`config.mk`:
```
export PLATFORM = asap7
export DESIGN_NAME = backend_stage_chain
export DESIGN_NICKNAME = d
export VERILOG_FILES = /design/src/rtl/backend_stage_chain_pkg.sv /design/src/rtl/pipe_stage_reg.sv /design/src/rtl/backend_stage_chain.sv
export SDC_FILE = /design/constraint.sdc
export NUM_CORES = 1
export LEC_CHECK = 0
export ABC_AREA = 0
export CAP_MARGIN = 20
export CORE_MARGIN = 1
export CORE_UTILIZATION = 62
export CORNER = TC
export CTS_BUF_LIST = BUFx8_ASAP7_75t_R BUFx16f_ASAP7_75t_R
export CTS_CLUSTER_SIZE = 12
export DETAILED_ROUTE_END_ITERATION = 6
export DONT_BUFFER_PORTS = 1
export PLACE_DENSITY = 0.83
export SLEW_MARGIN = 10
export SYNTH_ARGS = -nofsm -noshare
export SYNTH_HDL_FRONTEND = slang
export SYNTH_SLANG_ARGS = --single-unit
```
`constraint.sdc`:
```
# times in ps, capacitances in fF
create_clock -name clk -period 320 [get_ports clk]
set_input_delay 32 -clock clk [delete_from_list [all_inputs] [get_ports clk]]
set_output_delay 32 -clock clk [all_outputs]
set_load 2 [all_outputs]
```
`src/rtl/backend_stage_chain_pkg.sv`:
```
// rtl/backend_stage_chain_pkg.sv - shared defaults and per-stage action encoding for the backend stage chain
//
// Purpose : parameter defaults for the chain, the register-index width and the
//           decoded next-state action of one stage register.
// Contents: DEFAULT_NUM_STAGES, DEFAULT_PAYLOAD_W, DEFAULT_DATA_W, RD_W,
//           stage_act_e (KILL > HOLD > LOAD priority outcome).
package backend_stage_chain_pkg;

    localparam int DEFAULT_NUM_STAGES = 3;
    localparam int DEFAULT_PAYLOAD_W  = 64;
    localparam int DEFAULT_DATA_W     = 32;
    localparam int RD_W               = 5;

    // Outcome of the per-stage priority decode for the coming edge.
    typedef enum logic [1:0] {
        ACT_KILL = 2'd0,   // revert or per-stage clear: slot becomes a bubble
        ACT_HOLD = 2'd1,   // stalled: keep entry, still accept a late result
        ACT_LOAD = 2'd2    // advance: take the upstream entry (or issue port)
    } stage_act_e;

endpackage

```
`src/rtl/pipe_stage_reg.sv`:
```
// rtl/pipe_stage_reg.sv - one backend stage register with kill/hold/load priority and late-result capture
//
// Purpose : holds {valid, payload, rd, data_ok, data} for one stage.
// Ports   : clk, rst             clock, synchronous active-high reset
//           flush, clr, hold     whole-chain revert, per-stage bubble, per-stage stall
//           src_*                entry presented for loading when advancing
//           res_valid, res_data  late result strobe for the entry currently held here
//           valid .. data        registered stage contents
module pipe_stage_reg
    import backend_stage_chain_pkg::*;
#(
    parameter int PAYLOAD_W = DEFAULT_PAYLOAD_W,
    parameter int DATA_W    = DEFAULT_DATA_W
) (
    input  logic                 clk,
    input  logic                 rst,
    input  logic                 flush,
    input  logic                 clr,
    input  logic                 hold,
    input  logic                 src_valid,
    input  logic [PAYLOAD_W-1:0] src_payload,
    input  logic [RD_W-1:0]      src_rd,
    input  logic                 src_data_ok,
    input  logic [DATA_W-1:0]    src_data,
    input  logic                 res_valid,
    input  logic [DATA_W-1:0]    res_data,
    output logic                 valid,
    output logic [PAYLOAD_W-1:0] payload,
    output logic [RD_W-1:0]      rd,
    output logic                 data_ok,
    output logic [DATA_W-1:0]    data
);

    stage_act_e act;
    logic       late_hit;

    // A late result only lands on an occupied entry that is still waiting.
    assign late_hit = valid & ~data_ok & res_valid;

    always_comb begin
        act = ACT_LOAD;
        if (flush | clr) begin
            act = ACT_KILL;
        end else if (hold) begin
            act = ACT_HOLD;
        end
    end

    always_ff @(posedge clk) begin
        if (rst) begin
            valid   <= 1'b0;
            payload <= '0;
            rd      <= '0;
            data_ok <= 1'b0;
            data    <= '0;
        end else begin
            unique case (act)
                ACT_KILL: begin
                    valid   <= 1'b0;
                    data_ok <= 1'b0;
                end
                ACT_HOLD: begin
                    if (late_hit) begin
                        data_ok <= 1'b1;
                        data    <= res_data;
                    end
                end
                ACT_LOAD: begin
                    valid   <= src_valid;
                    payload <= src_payload;
                    rd      <= src_rd;
                    data_ok <= src_valid & src_data_ok;
                    data    <= src_data;
                end
                default: ;
            endcase
        end
    end

endmodule

```
`src/rtl/backend_stage_chain.sv`:
```
// rtl/backend_stage_chain.sv - in-order backend pipeline (ex, m1, m2, ...) with stall, bubble, flush and forwarding
//
// Purpose : chains NUM_STAGES pipe_stage_reg instances, derives the monotone
//           stall vector, exposes forwarding state and the retire port.
// Ports   : clk, rst                      clock, synchronous active-high reset
//           in_*                          issue port (valid/ready handshake)
//           stall_req_i, clr_vec_i        per-stage stall request / bubble insert
//           revert_i                      flush the whole chain
//           res_valid_i, res_data_i       per-stage late results
//           stall_vec_o                   effective per-stage hold
//           stage_valid_o/_payload_o      stage occupancy and payloads
//           fwd_*                         forwarding view of every stage
//           wb_*                          retire port (last stage)
module backend_stage_chain
    import backend_stage_chain_pkg::*;
#(
    parameter int NUM_STAGES = DEFAULT_NUM_STAGES,
    parameter int PAYLOAD_W  = DEFAULT_PAYLOAD_W,
    parameter int DATA_W     = DEFAULT_DATA_W
) (
    input  logic                           clk,
    input  logic                           rst,
    input  logic                           in_valid_i,
    output logic                           in_ready_o,
    input  logic [PAYLOAD_W-1:0]           in_payload_i,
    input  logic [4:0]                     in_rd_i,
    input  logic                           in_data_ok_i,
    input  logic [DATA_W-1:0]              in_data_i,
    input  logic [NUM_STAGES-1:0]          stall_req_i,
    input  logic [NUM_STAGES-1:0]          clr_vec_i,
    input  logic                           revert_i,
    input  logic [NUM_STAGES-1:0]          res_valid_i,
    input  logic [NUM_STAGES*DATA_W-1:0]   res_data_i,
    output logic [NUM_STAGES-1:0]          stall_vec_o,
    output logic [NUM_STAGES-1:0]          stage_valid_o,
    output logic [NUM_STAGES*PAYLOAD_W-1:0] stage_payload_o,
    output logic [NUM_STAGES-1:0]          fwd_valid_o,
    output logic [NUM_STAGES-1:0]          fwd_pending_o,
    output logic [NUM_STAGES*5-1:0]        fwd_rd_o,
    output logic [NUM_STAGES*DATA_W-1:0]   fwd_data_o,
    output logic                           wb_valid_o,
    output logic [4:0]                     wb_rd_o,
    output logic [DATA_W-1:0]              wb_data_o
);

    logic [NUM_STAGES-1:0]                stage_valid;
    logic [NUM_STAGES-1:0]                stage_data_ok;
    logic [NUM_STAGES-1:0][PAYLOAD_W-1:0] stage_payload;
    logic [NUM_STAGES-1:0][RD_W-1:0]      stage_rd;
    logic [NUM_STAGES-1:0][DATA_W-1:0]    stage_data;
    logic [NUM_STAGES-1:0]                stall;
    logic                                 last_wait;

    // The last stage cannot retire an entry whose result is still unknown.
    assign last_wait = stage_valid[NUM_STAGES-1] & ~stage_data_ok[NUM_STAGES-1];

    // A hold anywhere downstream blocks every stage above it.
    always_comb begin
        stall = '0;
        stall[NUM_STAGES-1] = stall_req_i[NUM_STAGES-1] | last_wait;
        for (int i = NUM_STAGES - 2; i >= 0; i--) begin
            stall[i] = stall[i+1] | stall_req_i[i];
        end
    end

    for (genvar g = 0; g < NUM_STAGES; g++) begin : g_stage
        logic                 src_valid;
        logic [PAYLOAD_W-1:0] src_payload;
        logic [RD_W-1:0]      src_rd;
        logic                 src_data_ok;
        logic [DATA_W-1:0]    src_data;

        if (g == 0) begin : g_head
            assign src_valid   = in_valid_i & in_ready_o;
            assign src_payload = in_payload_i;
            assign src_rd      = in_rd_i;
            assign src_data_ok = in_data_ok_i;
            assign src_data    = in_data_i;
        end else begin : g_body
            logic up_late;
            // An upstream stage that is itself held must not be copied down,
            // otherwise the entry would be duplicated; a bubble is loaded instead.
            assign src_valid   = stage_valid[g-1] & ~stall[g-1];
            assign src_payload = stage_payload[g-1];
            assign src_rd      = stage_rd[g-1];
            // A late result arriving on the edge the entry moves is carried along.
            assign up_late     = ~stage_data_ok[g-1] & res_valid_i[g-1];
            assign src_data_ok = stage_data_ok[g-1] | res_valid_i[g-1];
            assign src_data    = up_late ? res_data_i[(g-1)*DATA_W +: DATA_W] : stage_data[g-1];
        end

        pipe_stage_reg #(
            .PAYLOAD_W (PAYLOAD_W),
            .DATA_W    (DATA_W)
        ) u_stage (
            .clk         (clk),
            .rst         (rst),
            .flush       (revert_i),
            .clr         (clr_vec_i[g]),
            .hold        (stall[g]),
            .src_valid   (src_valid),
            .src_payload (src_payload),
            .src_rd      (src_rd),
            .src_data_ok (src_data_ok),
            .src_data    (src_data),
            .res_valid   (res_valid_i[g]),
            .res_data    (res_data_i[g*DATA_W +: DATA_W]),
            .valid       (stage_valid[g]),
            .payload     (stage_payload[g]),
            .rd          (stage_rd[g]),
            .data_ok     (stage_data_ok[g]),
            .data        (stage_data[g])
        );

        // x0 never forwards: its value is architecturally fixed.
        assign fwd_valid_o[g]   = stage_valid[g] &  stage_data_ok[g] & (stage_rd[g] != '0);
        assign fwd_pending_o[g] = stage_valid[g] & ~stage_data_ok[g] & (stage_rd[g] != '0);
    end

    assign in_ready_o      = ~stall[0];
    assign stall_vec_o     = stall;
    assign stage_valid_o   = stage_valid;
    assign stage_payload_o = stage_payload;
    assign fwd_rd_o        = stage_rd;
    assign fwd_data_o      = stage_data;
    assign wb_valid_o      = stage_valid[NUM_STAGES-1] & ~stall[NUM_STAGES-1];
    assign wb_rd_o         = stage_rd[NUM_STAGES-1];
    assign wb_data_o       = stage_data[NUM_STAGES-1];

endmodule

```
[After elaboration in Yosys (flattened, before gate mapping)]
Cells that the tools add are included.
W data, S select, Z words.
Word-level totals
  register bits after elaboration: 309
  input port bits: 211
  output and inout port bits: 354
Cells by class
  equality and inequality tests: 9
  muxes and demuxes: 23
  bitwise logic cells: 38
  reduce and logical (&&, ||, !) cells: 21
Operator list (number)
  $pmux W32 S2: 3
  $mux W32: 5
  $and A1 B1 Y1: 24
  $reduce_bool A5 Y1: 3
  $mux W2: 6
  $reduce_and A2 Y1: 6
  $reduce_bool A2 Y1: 6
  $pmux W1 S3: 3
  $reduce_bool A3 Y1: 3
  $or A1 B1 Y1: 8
  $eq A2 B1 Y1 const B: 3
  $eq A2 B2 Y1 const B: 3
  $logic_not A2 Y1: 3
  $ne A2 B1 Y1 const B: 3
  $not A1 Y1: 6
  $pmux W1 S2: 3
  $mux W1: 3

[Logic depth before layout (Yosys ltp)]
Gate-level depths: netlist of the first run.
  depth after elaboration: 10
  depth in mapped cells: 8

[By module]
From an unflattened synthesis of the first run, not the netlist that was laid out.
Second synthesis, totals
  cell total of the unflattened synthesis: 2057
  area total of the unflattened synthesis: 260.632 um^2
By module, submodules not included
  pipe_stage_reg: instances 3, cells an instance 614, area an instance 80.380 um^2
  backend_stage_chain: instances 1, cells an instance 215, area an instance 19.493 um^2

[Worst setup path before layout of the first run]
OpenSTA, ideal clock, no wires.
  kind: register to register
  start: register g_stage[2].u_stage.valid
  end: register g_stage[2].u_stage.payload[18]
  arrival: 252.7 ps
  slack: 47.2 ps
  stages on the path, launching flop included: 8
  period minus slack after synthesis: 272.8 ps
  path through: DFFHQNx1 > INVx2 > BUFx4f > AOI211x1 > BUFx3 > BUFx4f > NAND2x1 > OA211x2
Between the ends
  longest elaborated chain between the ends: 5
Ends and longest elaborated chain
  start, declared: line pipe_stage_reg.sv:27  | output logic valid,
  start signal, assigned: line pipe_stage_reg.sv:69  | valid <= src_valid;
  $and A1 B1 Y1: line backend_stage_chain.sv:55  | assign last_wait = stage_valid[NUM_STAGES-1] & ~stage_data_ok[NUM_STAGES-1];
  $or A1 B1 Y1: line backend_stage_chain.sv:60  | stall[NUM_STAGES-1] = stall_req_i[NUM_STAGES-1] | last_wait;
  $mux W2: line pipe_stage_reg.sv:44  | end else if (hold) begin
  $mux W2: line pipe_stage_reg.sv:42  | if (flush | clr) begin
  $eq A2 B2 Y1: line pipe_stage_reg.sv:57  | unique case (act)
  end signal, assigned: line pipe_stage_reg.sv:70  | payload <= src_payload;
  end, declared: line pipe_stage_reg.sv:28  | output logic [PAYLOAD_W-1:0] payload,
No other way between the ends.
A chain may end at the register's enable or synchronous reset.

[Worst setup path in the final report of the first run]
  start: register g_stage[2].u_stage.valid
  end: register g_stage[0].u_stage.payload[27]
Between the ends
  longest elaborated chain between the ends: 7
Ends and longest elaborated chain
  $and A1 B1 Y1: line backend_stage_chain.sv:55
  $or A1 B1 Y1: line backend_stage_chain.sv:60
  $or A1 B1 Y1 (2 in series): line backend_stage_chain.sv:62  | stall[i] = stall[i+1] | stall_req_i[i];
  via stall_vec_o[0]: line backend_stage_chain.sv:34  | output logic [NUM_STAGES-1:0] stall_vec_o,
  $mux W2: line pipe_stage_reg.sv:44
  $mux W2: line pipe_stage_reg.sv:42
  $eq A2 B2 Y1: line pipe_stage_reg.sv:57
  end signal, assigned: line pipe_stage_reg.sv:70
  end, declared: line pipe_stage_reg.sv:28
The timed path passes the listed nets, and every way through them passes these cells.

==> results of run 1 <==
-- cells in the mapped netlist (all sizes together) --
library cell	count	area share [%]
OA31	1	0.10
AO22	1	0.062
NAND2	145	6.0
OR3	8	0.33
NOR2	34	1.4
AO21	139	5.7
AO32	64	3.5
AND2	2	0.083
AND5	3	0.17
AO221	32	2.2
AND4	1	0.048
INV	320	6.6
AND3	100	4.1
OA211	241	13
OR2	134	5.6
BUF	197	7.0
DFFHQN	309	43
AOI211	7	0.58
NOR3	1	0.076
AOI21	1	0.055
OA21	2	0.096
AO211	3	0.33
-- power groups by stage --
stage / sequential, uW / combinational, uW / clock [uW]
global route: 1220 / 351 / 952
global placement: 1260 / 241 / 0
detailed placement: 1260 / 244 / 0
floorplan: 1250 / 237 / 0
finish: 1220 / 341 / 921
CTS: 1220 / 312 / 911
-- final cells by class --
cell class	count	area share, %
repair buffers	498	15.3
well taps	136	1.60
clock buffers	45	3.23
inverters	320	5.68
flip-flops and latches	309	36.3
multi-input cells	919	37.4
repair inverters	1	0.0176
clock inverters	22	0.447
-- per-layer routing --
layer / global-route usage, % / vias up / wire (um)
M4: 9.39 / 511 / 1280
M3: 31.7 / 2332 / 2920
M2: 33.9 / 9027 / 1690
M7: 0.0272 / - / 0
M6: 0.0611 / 2 / 9
M1: - / 6483 / -
M5: 6.51 / 18 / 507
-- worst register-to-register path, delay by kind of cell (launching register included) --
family,cells,stage delay [ps]
buffers and inverters,4,98
AND/OR/NAND/NOR,1,18
AO/OA/AOI/OAI,2,159
flip-flops,1,65
-- cell families after synthesis --
logic type / share of synthesized area, %
AO/OA/AOI/OAI: 26.0
AND/OR/NAND/NOR: 17.8
flip-flops: 42.6
buffers and inverters: 13.7
-- placed cells by master (no fill, tap or decap) --
cell and instances:
AO211x2 3, BUFx2 451, BUFx10 4, AOI211x1 7, BUFx16f 1, OR3x1 8
NAND2x1 145, AND4x1 1, INVx1 336, AO21x1 139, INVx3 4, BUFx8 44
AO32x1 64, NOR3x1 1, BUFx4f 1, INVx6 1, OA21x2 2, AND2x2 2
OR2x6 1, INVx2 1, BUFx3 33, OR2x2 133, OA211x2 241, AOI21x1 1
INVx4 1, AO221x1 32, DFFHQNx1 308, BUFx6f 9, AO22x1 1, AND5x1 3
AND3x1 100, NOR2x1 34, OA31x2 1, DFFHQNx2 1
-- through the flow --
stage	instance area [um^2]	instances	setup slack, ps
6_report	248	2250	-33.5
3_5_place_dp	205	1724	8.48
5_1_grt	248	2250	-31.5
2_1_floorplan	212	1745	47.2
4_1_cts	241	2151	1.49
3_3_place_gp	205	1724	11.7
-- flip-flops by register name (all words and copies together), names as in the netlist --
name                     flops
g_stage.u_stage.data        96
g_stage.u_stage.data_ok      3
g_stage.u_stage.payload    192
g_stage.u_stage.rd          15
g_stage.u_stage.valid        3
-- path summary, 6_finish.rpt --
| check | endpoint | slack, ps | cells after the start |
|---|---|---|---|
| hold reg to reg | g_stage[1].u_stage.data[30] | 73 | 2 |
| setup / recovery | g_stage[0].u_stage.payload[27] | -33 | 7 |
| hold / removal | g_stage[2].u_stage.valid | 9 | 4 |
| setup reg to reg | g_stage[0].u_stage.payload[27] | -33 | 7 |
-- timing repair --
action                                  CTS  global route
cloned                                    0             1
pin swaps                                 1             2
setup buffers                             1             6
hold endpoints to repair                171            92
hold buffers                            359            92
endpoints found under the setup margin    3            63
resized for setup                         1             4
==> flow_summary_export.csv, run 1 <==
group,metric,value,unit
power_and_ir_drop,finalPower,2480,uW
sta,min_period_over_period,110,%
synth,syn_inst,1745,
grt,grt_pass1_wl,8710,um
routing,finalWirelength,6400,um
grt,grt_max_degree,158,
worst_setup_path,path_cells,"INVx3 -> AO211x2 -> INVx3 -> NAND2x1 -> BUFx10 -> OA211x2 -> BUFx2",
floorplan,core_area,338,um^2
routing,initialDrtViolationCount,741,
worst_setup_path,crit_type,"flop to flop",
sta,maxSlewHeadroom,-9.03,%
place,hpwlAfterDp,3940,um
layout,drive_gt1_share,44.2,%
worst_setup_path,crit_family,"compound AO/OA/AOI/OAI gates",
floorplan,core.rowCount,68,
worst_setup_path,crit_top_cell,"INVx3",
worst_setup_path,crit_start,"g_stage[2].u_stage.valid",
clocking,clockRootBuffer,"BUFx8",
run_status,outcome,"finished with violations",
grt,overflow,0,
layout,nNetsFinal,2298,
power_and_ir_drop,peakVddDrop,0.00425,V
place,io_buffers,0,
floorplan,die_x,20.5,um
place,gp_congestion,0.604,
worst_setup_path,path_max_fanout,101,
layout,multi_input_area,92.7,um^2
floorplan,die_area,419,um^2
layout,utilization,73.4,%
synth,yosys_register_bits,309,
layout,areaGrowthSynthToFinish,17.2,%
sta,worst_pin_slew,349,ps
worst_setup_path,cp.required,389,ps
sta,drv_slew,45,
synth,syn_avg_cell_area,0.121,um^2
routing,drc,0,
routing,dr.pass1.iters,5,
worst_setup_path,cp_slowest_stage_delay,65,ps
worst_setup_path,worstReg2RegStart,"g_stage[2].u_stage.valid",
power_and_ir_drop,p_leak,0.240,uW
routing,antenna_left,0,
grt,grt_use_total,16.5,%
sta,skew,5.70,ps
sta,setup_viol,88,
layout,diodes,0,
power_and_ir_drop,swShare,24.8,%
synth,ys_seq_area_share,42.6,%
routing,wire_per_inst,2.85,um
power_and_ir_drop,p_int,1870,uW
hold_path,worstHoldStart,"revert_i",
power_and_ir_drop,seqPwrFrac,49.2,%
synth,syn_area,212,um^2
power_and_ir_drop,power_frac_clock,37.1,%
power_and_ir_drop,combPwrFrac,13.7,%
clocking,insertion_delay,84,ps
synth,synth_cell_types,28,
layout,fillers,1295,
sta,fin_tns_setup,-1398,ps
worst_setup_path,cp_slowest_cell,"DFFHQNx1",
worst_setup_path,cp.arrival,423,ps
synth,yosys_warnings,1,
worst_setup_path,worstSetupEndpointType,"flop",
sta,rsz0062_at_grt,"true",
clocking,cts.path.max_buffers,3,
synth,synth_nets,1956,
sta,hold_slack,9.30,ps
clocking,cts_tree,"done",
sta,hold_viol,0,
floorplan,initial_core_util,62.6,%
clocking,cts_num_sinks,309,
flow_run,maxCapViolations,0,
routing,vias,18400,
routing,via_per_inst,8.17,
clocking,cts-htree-levels,2,
sta,post-route-min-period,353,ps
sta,fmax,2.83,GHz
power_and_ir_drop,power_density,10000,mW/mm^2
run_status,violations,"slew limit, setup timing",
layout,seq_area,90.1,um^2
power_and_ir_drop,switchingPower,615,uW
grt,first_global_vias,15700,
worst_setup_path,cp_num_buf_inv,4,
clocking,clkTransAtPathRegs,16,ps
floorplan,io_pins,565,
sta,worst_slack,-33.5,ps
clocking,cts_buffers,38,
hold_path,hold_class,"input port to flop",
worst_setup_path,cp-start-kind,"flop",
floorplan,die_y,20.5,um
Note: power is estimated with default switching activity, not from simulation.
==> run 2: changes to the inputs <==
==> constraint.sdc (replaced) <==
# times in ps, capacitances in fF
create_clock -name clk -period 340 [get_ports clk]
set_input_delay 68 -clock clk [delete_from_list [all_inputs] [get_ports clk]]
set_output_delay 68 -clock clk [all_outputs]
set_load 2 [all_outputs]
==> flow_summary_export.csv, run 2 (synthesis results as in run 1) <==
group,metric,value,unit
worst_setup_path,cp_slowest_cell,"DFFHQNx1",
layout,finalNonFillerCells,1891,
power_and_ir_drop,power_density,10100,mW/mm^2
place,dp.cells,1712,
routing,vias,16100,
grt,grt_use_total,15.0,%
power_and_ir_drop,p_leak,0.209,uW
layout,largest_registers,"g_stage.u_stage.payload x192, g_stage.u_stage.data x96, g_stage.u_stage.rd x15",
clocking,cts_num_sinks,309,
layout,utilization,65.7,%
worst_setup_path,crit_top_cell,"BUFx3",
layout,nNetsFinal,1938,
routing,route.m4.wl,1010,um
layout,final_common_cell,"INVx1",
layout,diodes,0,
floorplan,die_x,20.5,um
power_and_ir_drop,combPwrFrac,11.4,%
routing,antenna_left,0,
clocking,clkTransAtPathRegs,15,ps
power_and_ir_drop,power_frac_clock,37.2,%
power_and_ir_drop,seqPwrFrac,51.3,%
sta,hold_viol,0,
grt,first_global_vias,14200,
clocking,cts.path.max_buffers,3,
power_and_ir_drop,switchingPower,547,uW
layout,areaGrowthSynthToFinish,4.88,%
sta,skew,6.68,ps
worst_setup_path,cp-start-kind,"flop",
floorplan,core.rowCount,68,
place,hpwlAfterDp,3880,um
sta,worst_pin_slew,304,ps
worst_setup_path,cp.required,408,ps
floorplan,core_area,338,um^2
grt,grt_pass1_wl,7920,um
worst_setup_path,cp_num_buf_inv,5,
clocking,cts-htree-levels,2,
routing,wire_per_inst,2.92,um
worst_setup_path,worstSetupEndpointType,"flop",
flow_run,maxCapViolations,0,
grt,grt_max_degree,163,
routing,wl_m2,1690,um
worst_setup_path,crit_type,"flop to flop",
layout,largest_reg_flops,192,
worst_setup_path,crit_family,"buffers and inverters",
worst_setup_path,path_max_fanout,74,
power_and_ir_drop,finalPower,2240,uW
routing,dr_wl_m3,2310,um
sta,rsz0062_at_grt,"true",
sta,setup_viol,0,
sta,hold_slack,3.05,ps
floorplan,io_pins,565,
place,gp_congestion,0.614,
clocking,cts_buffers,37,
sta,fmax,2.95,GHz
place,io_buffers,0,
clocking,insertion_delay,84,ps
sta,min_period_over_period,99.8,%
worst_setup_path,cp.arrival,407,ps
worst_setup_path,path_cells,"INVx2 -> BUFx3 -> BUFx3 -> BUFx3 -> AOI211x1 -> BUFx24 -> NAND2x1 -> OA211x2",
routing,initialDrtViolationCount,489,
routing,dr.pass1.iters,5,
hold_path,hold_class,"input port to flop",
sta,post-route-min-period,339,ps
run_status,outcome,"finished clean",
clocking,cts_tree,"done",
layout,mostFrequentLayoutCells,"INVx1, DFFHQNx1, OA211x2",
routing,via_per_inst,8.52,
worst_setup_path,cp_slowest_stage_delay,58,ps
floorplan,die_y,20.5,um
routing,finalWirelength,5520,um
power_and_ir_drop,peakVddDrop,0.00319,V
floorplan,die_area,419,um^2
sta,fin_tns_setup,0,ps
sta,drv_slew,0,
sta,maxSlewHeadroom,4.89,%
clocking,clockRootBuffer,"BUFx8",
layout,largest_register,"g_stage.u_stage.payload",
floorplan,initial_core_util,62.6,%
routing,drc,0,
power_and_ir_drop,swShare,24.5,%
layout,drive_gt1_share,32.8,%
grt,overflow,0,
power_and_ir_drop,p_int,1690,uW
run 2: per-stage QoR:
stage | setup slack [ps] | cell area, um^2
final | 0.815 | 222
after floorplan | 67.2 | 212
after detailed placement | 20.2 | 205
after global placement | 24.7 | 205
after CTS | 1.74 | 221
after global routing | -7.52 | 222
run 2: path summary, 6_finish.rpt:
path	cells after the start	slack, ps	start	endpoint
max reg2reg	8	0.8	g_stage[2].u_stage.valid	g_stage[2].u_stage.payload[57]
min	2	3	stall_req_i[1]	g_stage[2].u_stage.data_ok
min reg2reg	2	71	g_stage[1].u_stage.data[25]	g_stage[1].u_stage.data[25]
max	8	0.8	g_stage[2].u_stage.valid	g_stage[2].u_stage.payload[57]
run 2: repair_timing:
item	in CTS	in global routing
setup endpoints to repair	1	1
setup buffers	3	4
pin swaps	0	4
resized for setup	2	6
cloned	0	1
endpoints found under the hold margin	109	0
hold buffers	104	0
run 2: worst reg2reg max path, stage delays in order (launching register included):
cell	delay (ps)
DFFHQNx1	58
INVx2	14
BUFx3	18
BUFx3	16
BUFx3	22
AOI211x1	42
BUFx24	48
NAND2x1	75
OA211x2	32
run 2: final cells by class:
class	count	area, um^2
clock buffer	42	7.49
clock inverter	25	1.28
timing repair buffer	140	12.4
multi-input combinational	919	92.7
tap	136	3.97
sequential	309	90.1
fill	1612	116
inverter	320	14.1
run 2: metal layers:
layer	share of wire, %	track usage [%]	vias up
M1	-	-	5764
M2	31	31.6	8129
M3	42	27.0	1759
M4	18	8.84	455
M5	9.2	6.93	4
M6	0	0	2
M7	0.036	0	-
run 2: power groups by stage:
stage	clock network (uW)	logic (uW)	registers, uW
3_5_place_dp	0	229	1180
4_1_cts	832	251	1150
5_1_grt	866	265	1150
3_3_place_gp	0	226	1180
6_report	833	255	1150
2_1_floorplan	0	223	1180
==> run 3: changes to the inputs <==
CORE_UTILIZATION = 63   (was 62)
PLACE_DENSITY = 0.84   (was 0.83)
==> flow_summary_export.csv, run 3 (synthesis results as in run 1) <==
group,metric,value,unit
sta,rsz0062_at_grt,"true",
layout,largest_registers,"g_stage.u_stage.payload x192, g_stage.u_stage.data x96, g_stage.u_stage.rd x15",
layout,drive_gt1_share,33.1,%
clocking,cts-htree-levels,2,
sta,setup_viol,49,
place,gp_congestion,0.610,
flow_run,maxCapViolations,0,
grt,first_global_vias,14100,
routing,antenna_left,0,
sta,skew,5.21,ps
sta,fmax,2.66,GHz
sta,worst_pin_slew,224,ps
run_status,violations,"setup timing",
routing,dr.pass1.iters,4,
floorplan,initial_core_util,63.9,%
layout,final_common_cell,"INVx1",
worst_setup_path,worstSetupEndpointType,"flop",
layout,diodes,0,
worst_setup_path,path_max_fanout,101,
grt,grt_max_degree,182,
clocking,cts_tree,"done",
grt,overflow,0,
layout,areaGrowthSynthToFinish,5.03,%
layout,largest_reg_flops,192,
routing,via_per_inst,8.57,
power_and_ir_drop,power_density,10300,mW/mm^2
sta,worst_slack,-36.0,ps
sta,min_period_over_period,111,%
floorplan,io_pins,565,
sta,maxSlewHeadroom,29.9,%
sta,hold_viol,0,
clocking,cts_buffers,37,
run_status,outcome,"finished with violations",
layout,mostFrequentLayoutCells,"INVx1, DFFHQNx1, OA211x2",
power_and_ir_drop,peakVddDrop,0.00446,V
floorplan,die_y,20.3,um
clocking,clockRootBuffer,"BUFx8",
clocking,insertion_delay,83,ps
worst_setup_path,crit_type,"flop to flop",
sta,hold_slack,4.42,ps
routing,initialDrtViolationCount,631,
routing,finalWirelength,5550,um
routing,drc,0,
layout,largest_register,"g_stage.u_stage.payload",
floorplan,die_area,413,um^2
worst_setup_path,cp.required,409,ps
place,io_buffers,0,
power_and_ir_drop,p_leak,0.209,uW
worst_setup_path,cp.arrival,445,ps
hold_path,hold_class,"input port to flop",
place,hpwlAfterDp,3940,um
routing,vias,16200,
grt,grt_pass1_wl,7990,um
floorplan,core_area,331,um^2
floorplan,die_x,20.3,um
routing,wire_per_inst,2.93,um
clocking,clkTransAtPathRegs,15,ps
clocking,cts.path.max_buffers,3,
layout,utilization,67.2,%
sta,drv_slew,0,
layout,fillers,1561,
clocking,cts_num_sinks,309,
layout,nNetsFinal,1943,
floorplan,core.rowCount,67,
grt,grt_use_total,15.2,%
worst_setup_path,cp-start-kind,"flop",
sta,post-route-min-period,376,ps
-- run 3: cell types whose count changed in the layout (fill, tap and decap cells not counted), sizes merged --
cell | previous run | this run
INV | 345 | 340
BUF | 182 | 192
-- run 3: final cells by class --
| type | instances | area (um^2) | area share, % |
|---|---|---|---|
| Timing Repair inverter | 1 | 0.0437 | 0.0197 |
| Multi-Input combinational cell | 919 | 92.7 | 41.7 |
| Clock inverter | 19 | 0.962 | 0.433 |
| Clock buffer | 48 | 8.54 | 3.84 |
| Inverter | 320 | 14.1 | 6.34 |
| Timing Repair Buffer | 144 | 12.0 | 5.41 |
| Tap cell | 134 | 3.91 | 1.76 |
| Sequential cell | 309 | 90.1 | 40.5 |
-- run 3: stage by stage --
| step | setup WS [ps] | total power [uW] | area [um^2] | cells | setup TNS (ps) |
|---|---|---|---|---|---|
| after floorplan | 67.2 | 1400 | 212 | 1745 | 0 |
| after global placement | -0.429 | 1410 | 205 | 1716 | -1.79 |
| after detailed placement | -1.56 | 1410 | 205 | 1716 | -11.1 |
| after CTS | 6.45 | 2280 | 220 | 1860 | 0 |
| after global routing | -29.2 | 2330 | 222 | 1894 | -1083 |
| final | -36.0 | 2290 | 222 | 1894 | -1177 |
-- run 3: power breakdown --
group	switching, uW	leakage (uW)	internal (uW)
combinational	139	0.128	115
sequential	18.9	0.0683	1130
clock	386	0.0124	498
total	544	0.209	1740
-- run 3: final timing paths --
check                                                  from                              to  slack [ps]  cells after the start
worst max register to register     g_stage[2].u_stage.valid  g_stage[0].u_stage.payload[17]         -36                      7
worst min register to register  g_stage[1].u_stage.data[19]     g_stage[1].u_stage.data[19]          72                      2
worst max-delay path               g_stage[2].u_stage.valid  g_stage[0].u_stage.payload[17]         -36                      7
worst min-delay path                         stall_req_i[1]        g_stage[2].u_stage.valid           4                      2
-- run 3: repair_timing --
| action | in CTS | in global routing |
|---|---|---|
| setup buffers | 2 | 1 |
| cloned | 2 | 1 |
| pin swaps | 0 | 1 |
| resized for setup | 3 | 2 |
| endpoints found under the hold margin | 74 | 33 |
| setup endpoints to repair | 1 | 94 |
| hold buffers | 73 | 32 |
-- run 3: worst max-delay path, cell delays in order, from the launching register on --
cell      delay (ps)
DFFHQNx1          61
INVx3             25
AO211x2           52
INVx3             18
BUFx3             25
NAND2x1           15
BUFx10            37
OA211x2           59
-- run 3: routing by layer --
layer	track usage (%)	up-vias	routed length, um
M1	-	5774	-
M2	32.4	8220	1690
M3	27.4	1820	2360
M4	8.96	421	1040
M5	6.84	2	457
M6	0	0	0
M7	0	-	0
